[src/rtl/tb_gen_pkg.sv]
// Shared definitions for the exhaustive stimulus sequencer.
//   - state_e   : sequencer FSM states
//   - MISR_POLY : feedback polynomial of the response signature register
//   - MISR_SEED : value loaded into the signature on reset and on start
//   - misr_next : one signature compaction step
package tb_gen_pkg;

    typedef enum logic [1:0] {
        IDLE    = 2'd0,
        APPLY   = 2'd1,
        PRESENT = 2'd2,
        DONE    = 2'd3
    } state_e;

    localparam logic [31:0] MISR_POLY = 32'h04C1_1DB7;
    localparam logic [31:0] MISR_SEED = 32'hFFFF_FFFF;

    // Shift left, fold the bit that fell out back in through the polynomial,
    // then mix in the new response word.
    function automatic logic [31:0] misr_next(input logic [31:0] sig,
                                              input logic [31:0] data);
        logic [31:0] fb;
        fb = sig[31] ? MISR_POLY : 32'h0;
        return {sig[30:0], 1'b0} ^ fb ^ data;
    endfunction

endpackage

[src/rtl/tb_gen_misr.sv]
// 32-bit multiple-input signature register.
// Ports:
//   clk, rst_n  : clock, asynchronous active-low reset (loads MISR_SEED)
//   en          : compact `data` into the signature this cycle
//   seed_load   : reload MISR_SEED (wins over en)
//   data        : response word, zero-extended to 32 bits
//   sig         : current signature
module tb_gen_misr
    import tb_gen_pkg::*;
#(
    parameter int OUT_W = 6
) (
    input  logic             clk,
    input  logic             rst_n,
    input  logic             en,
    input  logic             seed_load,
    input  logic [OUT_W-1:0] data,
    output logic [31:0]      sig
);

    logic [31:0] sig_q;
    logic [31:0] sig_d;

    always_comb begin
        sig_d = sig_q;
        if (seed_load) begin
            sig_d = MISR_SEED;
        end else if (en) begin
            sig_d = misr_next(sig_q, 32'(data));
        end
    end

    always_ff @(posedge clk or negedge rst_n) begin
        if (!rst_n) begin
            sig_q <= MISR_SEED;
        end else begin
            sig_q <= sig_d;
        end
    end

    assign sig = sig_q;

endmodule

[src/rtl/exhaustive_stim_seq.sv]
// Exhaustive stimulus sequencer: walks every IN_W-bit vector in binary order,
// holds each for SETTLE cycles, samples the downstream combinational DUT and
// offers {vector, response} on a valid/ready port.
// Optional feature macro: EXHAUSTIVE_STIM_SIGNATURE_EN builds a 32-bit MISR
// over accepted responses; without it `signature` is tied to 0.
// Ports:
//   clk, rst_n           : clock, asynchronous active-low reset
//   start                : begin a sweep (honoured in IDLE or DONE only)
//   stim                 : vector driven onto the DUT
//   dut_resp             : DUT response
//   resp_valid/resp_ready: response handshake
//   resp_vec, resp_data  : vector and captured response
//   busy, done           : sweep in progress / sweep finished
//   signature            : MISR result (0 when the feature is not built)
//
// Handshake: resp_valid, resp_vec and resp_data are held stable from the
// capture edge until an edge where resp_valid && resp_ready; that edge is the
// transfer. resp_ready while resp_valid is low is ignored.
module exhaustive_stim_seq
    import tb_gen_pkg::*;
#(
    parameter int IN_W   = 5,
    parameter int OUT_W  = 6,
    parameter int SETTLE = 1
) (
    input  logic             clk,
    input  logic             rst_n,
    input  logic             start,
    output logic [IN_W-1:0]  stim,
    input  logic [OUT_W-1:0] dut_resp,
    output logic             resp_valid,
    input  logic             resp_ready,
    output logic [IN_W-1:0]  resp_vec,
    output logic [OUT_W-1:0] resp_data,
    output logic             busy,
    output logic             done,
    output logic [31:0]      signature
);

    localparam int CNT_W = (SETTLE > 1) ? $clog2(SETTLE) : 1;
    localparam logic [CNT_W-1:0] CNT_LAST = CNT_W'(SETTLE - 1);

    state_e           state_q, state_d;
    logic [IN_W-1:0]  stim_q, stim_d;
    logic [CNT_W-1:0] cnt_q, cnt_d;
    logic [IN_W-1:0]  resp_vec_q, resp_vec_d;
    logic [OUT_W-1:0] resp_data_q, resp_data_d;
    logic             resp_valid_q, resp_valid_d;
    logic             busy_q, busy_d;
    logic             done_q, done_d;
    logic             start_ok;

    assign start_ok = start && (state_q == IDLE || state_q == DONE);

    always_comb begin
        state_d      = state_q;
        stim_d       = stim_q;
        cnt_d        = cnt_q;
        resp_vec_d   = resp_vec_q;
        resp_data_d  = resp_data_q;
        resp_valid_d = resp_valid_q;
        busy_d       = busy_q;
        done_d       = done_q;
        case (state_q)
            IDLE, DONE: begin
                if (start) begin
                    state_d = APPLY;
                    stim_d  = '0;
                    cnt_d   = '0;
                    done_d  = 1'b0;
                    busy_d  = 1'b1;
                end
            end
            APPLY: begin
                // The counter marks the last settle cycle; the DUT output is
                // sampled on that cycle's closing edge.
                if (cnt_q == CNT_LAST) begin
                    resp_data_d  = dut_resp;
                    resp_vec_d   = stim_q;
                    resp_valid_d = 1'b1;
                    cnt_d        = '0;
                    state_d      = PRESENT;
                end else begin
                    cnt_d = cnt_q + 1'b1;
                end
            end
            PRESENT: begin
                // resp_valid is always high here, so ready alone is a transfer.
                if (resp_ready) begin
                    resp_valid_d = 1'b0;
                    if (&stim_q) begin
                        state_d = DONE;
                        busy_d  = 1'b0;
                        done_d  = 1'b1;
                    end else begin
                        stim_d  = stim_q + 1'b1;
                        state_d = APPLY;
                    end
                end
            end
            default: state_d = IDLE;
        endcase
    end

    always_ff @(posedge clk or negedge rst_n) begin
        if (!rst_n) begin
            state_q      <= IDLE;
            stim_q       <= '0;
            cnt_q        <= '0;
            resp_vec_q   <= '0;
            resp_data_q  <= '0;
            resp_valid_q <= 1'b0;
            busy_q       <= 1'b0;
            done_q       <= 1'b0;
        end else begin
            state_q      <= state_d;
            stim_q       <= stim_d;
            cnt_q        <= cnt_d;
            resp_vec_q   <= resp_vec_d;
            resp_data_q  <= resp_data_d;
            resp_valid_q <= resp_valid_d;
            busy_q       <= busy_d;
            done_q       <= done_d;
        end
    end

    assign stim       = stim_q;
    assign resp_vec   = resp_vec_q;
    assign resp_data  = resp_data_q;
    assign resp_valid = resp_valid_q;
    assign busy       = busy_q;
    assign done       = done_q;

`ifdef EXHAUSTIVE_STIM_SIGNATURE_EN
    tb_gen_misr #(
        .OUT_W(OUT_W)
    ) u_misr (
        .clk      (clk),
        .rst_n    (rst_n),
        .en       (resp_valid_q && resp_ready),
        .seed_load(start_ok),
        .data     (resp_data_q),
        .sig      (signature)
    );
`else
    logic unused_start_ok;
    assign unused_start_ok = start_ok;
    assign signature = 32'h0;
`endif

endmodule

[config.mk]
export PLATFORM = asap7
export DESIGN_NAME = exhaustive_stim_seq
export DESIGN_NICKNAME = d
export VERILOG_FILES = /design/src/rtl/tb_gen_pkg.sv /design/src/rtl/tb_gen_misr.sv /design/src/rtl/exhaustive_stim_seq.sv
export SDC_FILE = /design/constraint.sdc
export NUM_CORES = 1
export LEC_CHECK = 0
export ABC_AREA = 1
export BUFFER_PORTS_ARGS = -buffer_cell BUFx4_ASAP7_75t_R
export CAP_MARGIN = 15
export CELL_PAD_IN_SITES_DETAIL_PLACEMENT = 1
export CELL_PAD_IN_SITES_GLOBAL_PLACEMENT = 1
export CORE_MARGIN = 1
export CORE_UTILIZATION = 37
export CORNER = TC
export CTS_BUF_LIST = BUFx8_ASAP7_75t_R BUFx16f_ASAP7_75t_R
export DETAILED_ROUTE_END_ITERATION = 10
export HOLD_SLACK_MARGIN = 2.0
export PLACE_DENSITY_LB_ADDON = 0.15
export SLEW_MARGIN = 20
export SYNTH_ARGS = -nofsm -noshare
export SYNTH_HDL_FRONTEND = slang
export SYNTH_SLANG_ARGS = --single-unit
[constraint.sdc]
# times in ps, capacitances in fF
create_clock -name clk -period 300 [get_ports clk]
set_input_delay 60 -clock clk [delete_from_list [all_inputs] [get_ports clk]]
set_output_delay 60 -clock clk [all_outputs]
set_load 2 [all_outputs]
==> Word level (Yosys, flattened, before mapping) <==
Cells that the tools add are included.
{ "totals": {"regBits": 22, "inputBits": 10, "output_inout_bits": 51, "wordCells": 53} }
{ "classes": {"addsub": 2, "eq_ne": 8, "mux": 22, "bitwise": 1, "n_reduce_logical": 12} }
{ "ops": {"columns": ["op", "n"], "rows": [
  ["$mux 5", 3],
  ["$ne 2x2->1 const B", 5],
  ["$pmux 5 s2", 1],
  ["$mux 1", 9],
  ["$mux 2", 4],
  ["$pmux 1 s2", 4],
  ["$reduce_and 4->1", 2],
  ["$pmux 2 s3", 1],
  ["$reduce_and 3->1", 2],
  ["$reduce_bool 2->1", 3],
  ["$add 5x1->5 const B", 1],
  ["$reduce_and 5->1", 1],
  ["$eq 2x2->1 const B", 2],
  ["$reduce_and 2->1", 2],
  ["$eq 2x1->1 const B", 1],
  ["$logic_not 2->1", 1],
  ["$reduce_or 2->1", 1],
  ["$add 1x1->1 const B", 1],
  ["$not 1->1", 1]
]} }

==> Logic depth before layout (Yosys ltp) <==
Gate-level depths: netlist of run 1.
{ "logic_depth": {"word_depth": 4, "mapped_depth": 7, "mapped_depth_nobuf": 7} }

==> Worst setup path before layout of run 1 <==
Ideal clock, no wire load.
{ "synth_timing": {"path_type": "reg-to-reg", "startpoint": "register state_q[0]", "endpoint": "register stim_q[0] (netlist: stim[0])", "arrival_ps": 217.7, "required_ps": 277.7, "path_slack_ps": 60.0, "path_stages_with_launch": 8, "cell_sequence": "DFFASRHQNx1 INVx4 NOR2x2 NAND2x2 INVx3 OAI21x1 OAI21x1 NAND2x2"} }
{ "synth_via": {"elab_chain_cells": 4, "word_cells_on_any_way": 10, "classes_between": "eq/ne (5); mux (1); reduce/logical (4)"} }
{ "synth_rtl": {"columns": ["item", "line_no", "text"], "rows": [
  ["from (decl)", "exhaustive_stim_seq.sv:43", "state_e state_q, state_d;"],
  ["from (signal assigned)", "exhaustive_stim_seq.sv:116", "state_q <= state_d;"],
  ["$eq 2x2->1 / $logic_not 2->1 (equally long branches)", "exhaustive_stim_seq.sv:64", "case (state_q)"],
  ["$reduce_or 2->1", "exhaustive_stim_seq.sv:64", null],
  ["$ne 2x2->1 (no line) / $reduce_bool 2->1 (equally long branches)", null, null],
  ["$reduce_and 4->1 (no line)", null, null],
  ["to (signal assigned)", "exhaustive_stim_seq.sv:117", "stim_q <= stim_d;"],
  ["to (decl)", "exhaustive_stim_seq.sv:44", "logic [IN_W-1:0] stim_q, stim_d;"]
]} }
Parallel ways exist; a longest one is shown, timed or not.
A chain may end at the register's enable or synchronous reset.

==> Final worst setup path of run 1 <==
{ "layout_timing": {"startpoint": "register state_q[0]", "endpoint": "register stim_q[3] (netlist: stim[3])"} }
Same word-level chain as after synthesis.

==> impl_metrics.tcl, run 1 <==
set metrics [dict create \
    fin_worst_skew_ps 1.83 \
    syn2layout_area_growth_pct 24.9 \
    synth_commonest_cells "BUFx2, INVx1, DFFASRHQNx1, NOR2x1, AO21x1" \
    finalSetupViolations 0 \
    slew_headroom_pct 77.4 \
    postCtsSetupBuffers 0 \
    ant_nets 0 \
    hold_path_class "in -> async" \
    initialDrtViolationCount 13 \
    power.density_nw_per_um2 17500 \
    yosysTopAreaCellShare_pct 41.5 \
    cts-root-buf "BUFx8" \
    hold_viol 0 \
    cp_top_family "flip-flops" \
    layout.nets 215 \
    grt_pass1_wl_um 621 \
    ctsResizeCount 0 \
    crit_fanout 7 \
    synth_async_sr_flop_share_pct 100 \
    htree_levels 1 \
    maxCapViolCount 0 \
    cp_cell_sequence "INVx4, NOR2x2, NAND2x2, INVx3, OAI21x1, OAI21x1, NAND2x2" \
    crit_arrival_ps 281 \
    io_pins 61 \
    cts_inserted_buffers 3 \
    max_freq_mhz 3940 \
    first_pass_iters 3 \
    drive_gt1_share_pct 25.5 \
    critical-path-slowest-cell "DFFASRHQNx1" \
    drt-m2-wl_um 142 \
    period_needed_ps 254 \
    syn_inst 154 \
    core_um2 50.0 \
    fin_crit_sh_pct 84.6 \
    synth.avg_cell_area_um2 0.125 \
    detail_route.wl_per_cell_um 1.47 \
    synth_flop_cell "DFFASRHQNx1" \
    vdd_drop_max_v 0.00294 \
    grt_max_degree 23 \
    synthDistinctLibCells 21 \
    wl_m4_um 25 \
    clkTransAtPathRegs_ps 16 \
    r2r_slack_ps 46 \
    rsz0062_at_grt "false" \
    wl_m3_um 185 \
    cts_tree "built" \
    clk_path_buf_depth 2 \
    grt_overflow 0 \
    numPortBuffers 28 \
    p_leak_uw 0.0161 \
    cp-end-kind "flip-flop" \
    cpPeakStageDelay_ps 86 \
    worst_pin_slew_ps 72.3 \
    crit_buf_inv 2 \
    routed_wl_um 377 \
    total_power_uw 420 \
    finalSetupTns_ps 0 \
    synth_top_cell_by_area "DFFASRHQNx1" \
    hold_buffers 0 \
    antenna_cells 0 \
    via_per_inst 4.87 \
    initial_utilization_pct 38.3 \
    cp-start-kind "flip-flop" \
    die_area_um2 84.7 \
    drc_errors 0 \
    status "finished clean" \
    syn_area_um2 19.2 \
    cp.required_ps 328 \
    drv_slew 0 \
    ys_warn_count 1 \
    synth.most_common_cell "BUFx2" \
    die_h_um 9.20 \
    ys_ff_latch 21 \
    crit_type "reg -> reg" \
    yosys-top-cells-area "DFFASRHQNx1, BUFx2, NOR2x1" \
    die_w_um 9.20 \
    vias 1246 \
    grt_usage_pct 5.69 \
    clock_latency_ps 45 \
    hpwl_um 312 \
    grt_pass1_vias 1279 \
    cts.sinks 21 \
    yosysSeqAreaShare_pct 41.5 \
    fp-row-count 26 \
    gp_congestion 0.494 \
]
==> registers in the layout, indices dropped and copies added (netlist names) <==
| register | flops |
|---|---|
| resp_valid | 1 |
| busy | 1 |
| resp_vec | 5 |
| done | 1 |
| state_q | 2 |
| resp_data | 6 |
| stim | 5 |
==> cell families after synthesis <==
logic type,Yosys count,share of synthesized area [%]
AO/OA/AOI/OAI,29,15.6
buffers and inverters,63,20.3
flip-flops,21,41.5
other,2,0.456
AND/OR/NAND/NOR,39,22.2
==> through the flow <==
step	utilization (%)	std cells	setup WS [ps]	hold slack (ps)	instance area, um^2
3_3_place_gp	46.8	252	49.7	58.5	23.4
6_report	47.9	256	46.3	20.9	24.0
4_1_cts	47.9	256	46.1	21.1	24.0
5_1_grt	47.9	256	38.1	21.5	24.0
3_5_place_dp	46.8	252	44.5	61.0	23.4
2_1_floorplan	-	205	60.0	38.8	21.4
==> where the power goes <==
part	total, uW	switching, uW	internal (uW)
logic	220	127	92.4
registers	139	27.1	112
clock network	61.3	26.5	34.7
total	420	181	239
==> area by class of cell <==
class / count / area, um^2
clock buffer: 3 / 0.525
clock inverter: 1 / 0.0437
fill: 365 / 26.1
inverter: 29 / 1.41
multi-input combinational: 68 / 7.25
sequential: 21 / 7.96
tap: 52 / 1.52
tie: 53 / 2.32
timing repair buffer: 29 / 2.95
==> layer usage <==
| metal | up-vias | track usage (%) | part of all wire [%] |
|---|---|---|---|
| M5 | 0 | 2.29 | 6.4 |
| M3 | 71 | 11.9 | 49 |
| M7 | - | 0 | 0 |
| M6 | 0 | 0 | 0 |
| M1 | 483 | - | - |
| M2 | 654 | 11.5 | 38 |
| M4 | 38 | 2.00 | 6.6 |
==> final timing paths <==
| kind | start | end | depth (start not counted) |
|---|---|---|---|
| hold reg to reg | done$_DFFE_PN0P_ | done$_DFFE_PN0P_ | 1 |
| setup / recovery | state_q[0]$_DFFE_PN0P_ | stim[3]$_DFFE_PN0P_ | 7 |
| setup reg to reg | state_q[0]$_DFFE_PN0P_ | stim[3]$_DFFE_PN0P_ | 7 |
| max in group asynchronous | rst_n | resp_vec[4]$_DFFE_PN0P_ | 1 |
| min in group clk | dut_resp[0] | resp_data[0]$_DFFE_PN0P_ | 2 |
| hold / removal | rst_n | stim[1]$_DFFE_PN0P_ | 1 |
==> cells in the final DEF (no fill, tap or decap) <==
cell type / n
TIELOx1: 32
BUFx4: 28
INVx1: 23
DFFASRHQNx1: 21
TIEHIx1: 21
NOR2x1: 14
AO21x1: 12
OAI21x1: 8
NAND2x2: 6
AOI21x1: 6
INVx2: 5
NAND2x1: 5
NAND3x1: 5
OA21x2: 3
BUFx8: 3
NOR2x2: 2
AND2x2: 2
AND3x1: 2
OR3x1: 2
INVx4: 1
INVx3: 1
AND4x1: 1
BUFx3: 1
No activity file was read; power rests on OpenSTA's default activity.
==> run 2: changes to the inputs <==
--- a/config.mk
+++ b/config.mk
@@ -11,7 +11,7 @@
 export CELL_PAD_IN_SITES_DETAIL_PLACEMENT = 1
 export CELL_PAD_IN_SITES_GLOBAL_PLACEMENT = 1
 export CORE_MARGIN = 1
-export CORE_UTILIZATION = 37
+export CORE_UTILIZATION = 33
 export CORNER = TC
 export CTS_BUF_LIST = BUFx8_ASAP7_75t_R BUFx16f_ASAP7_75t_R
 export DETAILED_ROUTE_END_ITERATION = 10
==> constraint.sdc (replaced) <==
# times in ps, capacitances in fF
create_clock -name clk -period 230 [get_ports clk]
set_input_delay 46 -clock clk [delete_from_list [all_inputs] [get_ports clk]]
set_output_delay 46 -clock clk [all_outputs]
set_load 2 [all_outputs]
==> impl_metrics.tcl, run 2 (synthesis results as in run 1) <==
set metrics [dict create \
    drc_errors 0 \
    cts_tree "built" \
    final_common_cell "TIELOx1" \
    detail_route.wl_per_cell_um 1.47 \
    period_needed_ps 227 \
    layout.nets 229 \
    io_pins 61 \
    final_area_um2 25.3 \
    via_per_inst 4.87 \
    crit_arrival_ps 255 \
    grt_usage_pct 5.43 \
    syn2layout_area_growth_pct 31.8 \
    cp.required_ps 258 \
    fp-row-count 27 \
    htree_levels 1 \
    critical-path-slowest-cell "DFFASRHQNx1" \
    wl_m4_um 33 \
    cts_inserted_buffers 3 \
    hpwl_um 315 \
    routed_wl_um 399 \
    die_h_um 9.63 \
    ant_nets 0 \
    clkTransAtPathRegs_ps 16 \
    grt_pass1_wl_um 620 \
    max_freq_mhz 4400 \
    hold_viol 0 \
    grt_max_degree 24 \
    clk_path_buf_depth 2 \
    vdd_drop_max_v 0.00453 \
    drt-m2-wl_um 138 \
    power.density_nw_per_um2 23200 \
    grt_overflow 0 \
    cts-root-buf "BUFx8" \
    vias 1324 \
    slew_headroom_pct 77.8 \
    die_w_um 9.63 \
    fin_worst_skew_ps 2.38 \
    layout_common_cells "TIELOx1, BUFx4, INVx1" \
    gp_congestion 0.494 \
    maxCapViolCount 0 \
    cpPeakStageDelay_ps 72 \
    hold_path_class "in -> async" \
    finalSetupViolations 0 \
    fin_crit_sh_pct 98.8 \
    crit_buf_inv 2 \
    first_pass_iters 2 \
    clock_latency_ps 45 \
    initialDrtViolationCount 27 \
    dpl-instance-area_um2 24.2 \
    cp-start-kind "flip-flop" \
    dp_cells 262 \
    grt_pass1_vias 1347 \
    core_um2 55.1 \
    status "finished clean" \
    p_leak_uw 0.0183 \
    cp_cell_sequence "INVx4, NOR2x2, NAND2x2, INVx3, OAI21x1, OAI21x1, NAND2x2" \
    wl_m3_um 193 \
    instances_no_fill 272 \
    antenna_cells 0 \
    die_area_um2 92.6 \
    worst_pin_slew_ps 71.2 \
    drive_gt1_share_pct 30.7 \
    crit_fanout 7 \
    largest_reg_flops 6 \
    fillers 408 \
    cp-end-kind "flip-flop" \
    initial_utilization_pct 34.8 \
    cts.sinks 21 \
    cp_top_family "flip-flops" \
    numPortBuffers 28 \
    crit_type "reg -> reg" \
    rsz0062_at_grt "true" \
    hold_buffers 0 \
    drv_slew 0 \
]
## run 2: worst paths after layout
path | start | to | slack, ps | depth (start not counted)
worst min-delay path | rst_n | stim[0]$_DFFE_PN0P_ | 7 | 1
worst max-delay path | state_q[0]$_DFFE_PN0P_ | stim[2]$_DFFE_PN0P_ | 3 | 7
min in group clk | dut_resp[0] | resp_data[0]$_DFFE_PN0P_ | 29 | 2
max in group asynchronous | rst_n | resp_data[1]$_DFFE_PN0P_ | 207 | 1
worst min register to register | done$_DFFE_PN0P_ | done$_DFFE_PN0P_ | 59 | 1
worst max register to register | state_q[0]$_DFFE_PN0P_ | stim[2]$_DFFE_PN0P_ | 3 | 7
## run 2: power breakdown
part / total (uW) / switching (uW) / internal [uW]
registers: 174 / 27.9 / 146
logic: 333 / 181 / 152
clock network: 80.2 / 34.9 / 45.3
total: 587 / 244 / 343
## run 2: layout make-up
| class | instances | area, um^2 | area share, % |
|---|---|---|---|
| flip-flops and latches | 21 | 7.96 | 31.5 |
| multi-input cells | 68 | 7.25 | 28.7 |
| repair buffers | 43 | 4.17 | 16.5 |
| tie cells | 53 | 2.32 | 9.17 |
| well taps | 54 | 1.57 | 6.23 |
| inverters | 29 | 1.44 | 5.71 |
| clock buffers | 3 | 0.525 | 2.08 |
| clock inverters | 1 | 0.0437 | 0.173 |
## run 2: metal layers
layer,share of wire [%],global-route usage (%)
M6,0,0
M7,0,0
M2,35,10.4
M5,8.5,2.98
M3,48,11.2
M4,8.3,2.04
## run 2: worst reg2reg max path: cells and delay by family (launching register included)
kind | cells | stage delay [ps]
flip-flops | 1 | 72
AO/OA/AOI/OAI | 2 | 61
AND/OR/NAND/NOR | 3 | 53
buffers and inverters | 2 | 24
## run 2: through the flow
step | power, uW | setup WS (ps) | util, % | TNS, ps | hold slack, ps
finish | 587 | 2.72 | 45.9 | 0 | 6.82
global route | 612 | -5.55 | 45.9 | -23.5 | 6.38
CTS | 577 | -1.56 | 45.0 | -2.78 | 7.58
detailed placement | 493 | -4.65 | 43.8 | -15.8 | 58.0
global placement | 488 | 1.17 | 43.8 | 0 | 57.7
floorplan | 398 | -9.44 | - | -47.8 | 24.8
## run 2: repair_timing
| action | in CTS | in global routing |
|---|---|---|
| setup endpoints to repair | 4 | 10 |
| pin swaps | 6 | 3 |
| setup buffers | 1 | 5 |
| gates resized for setup | 0 | 2 |
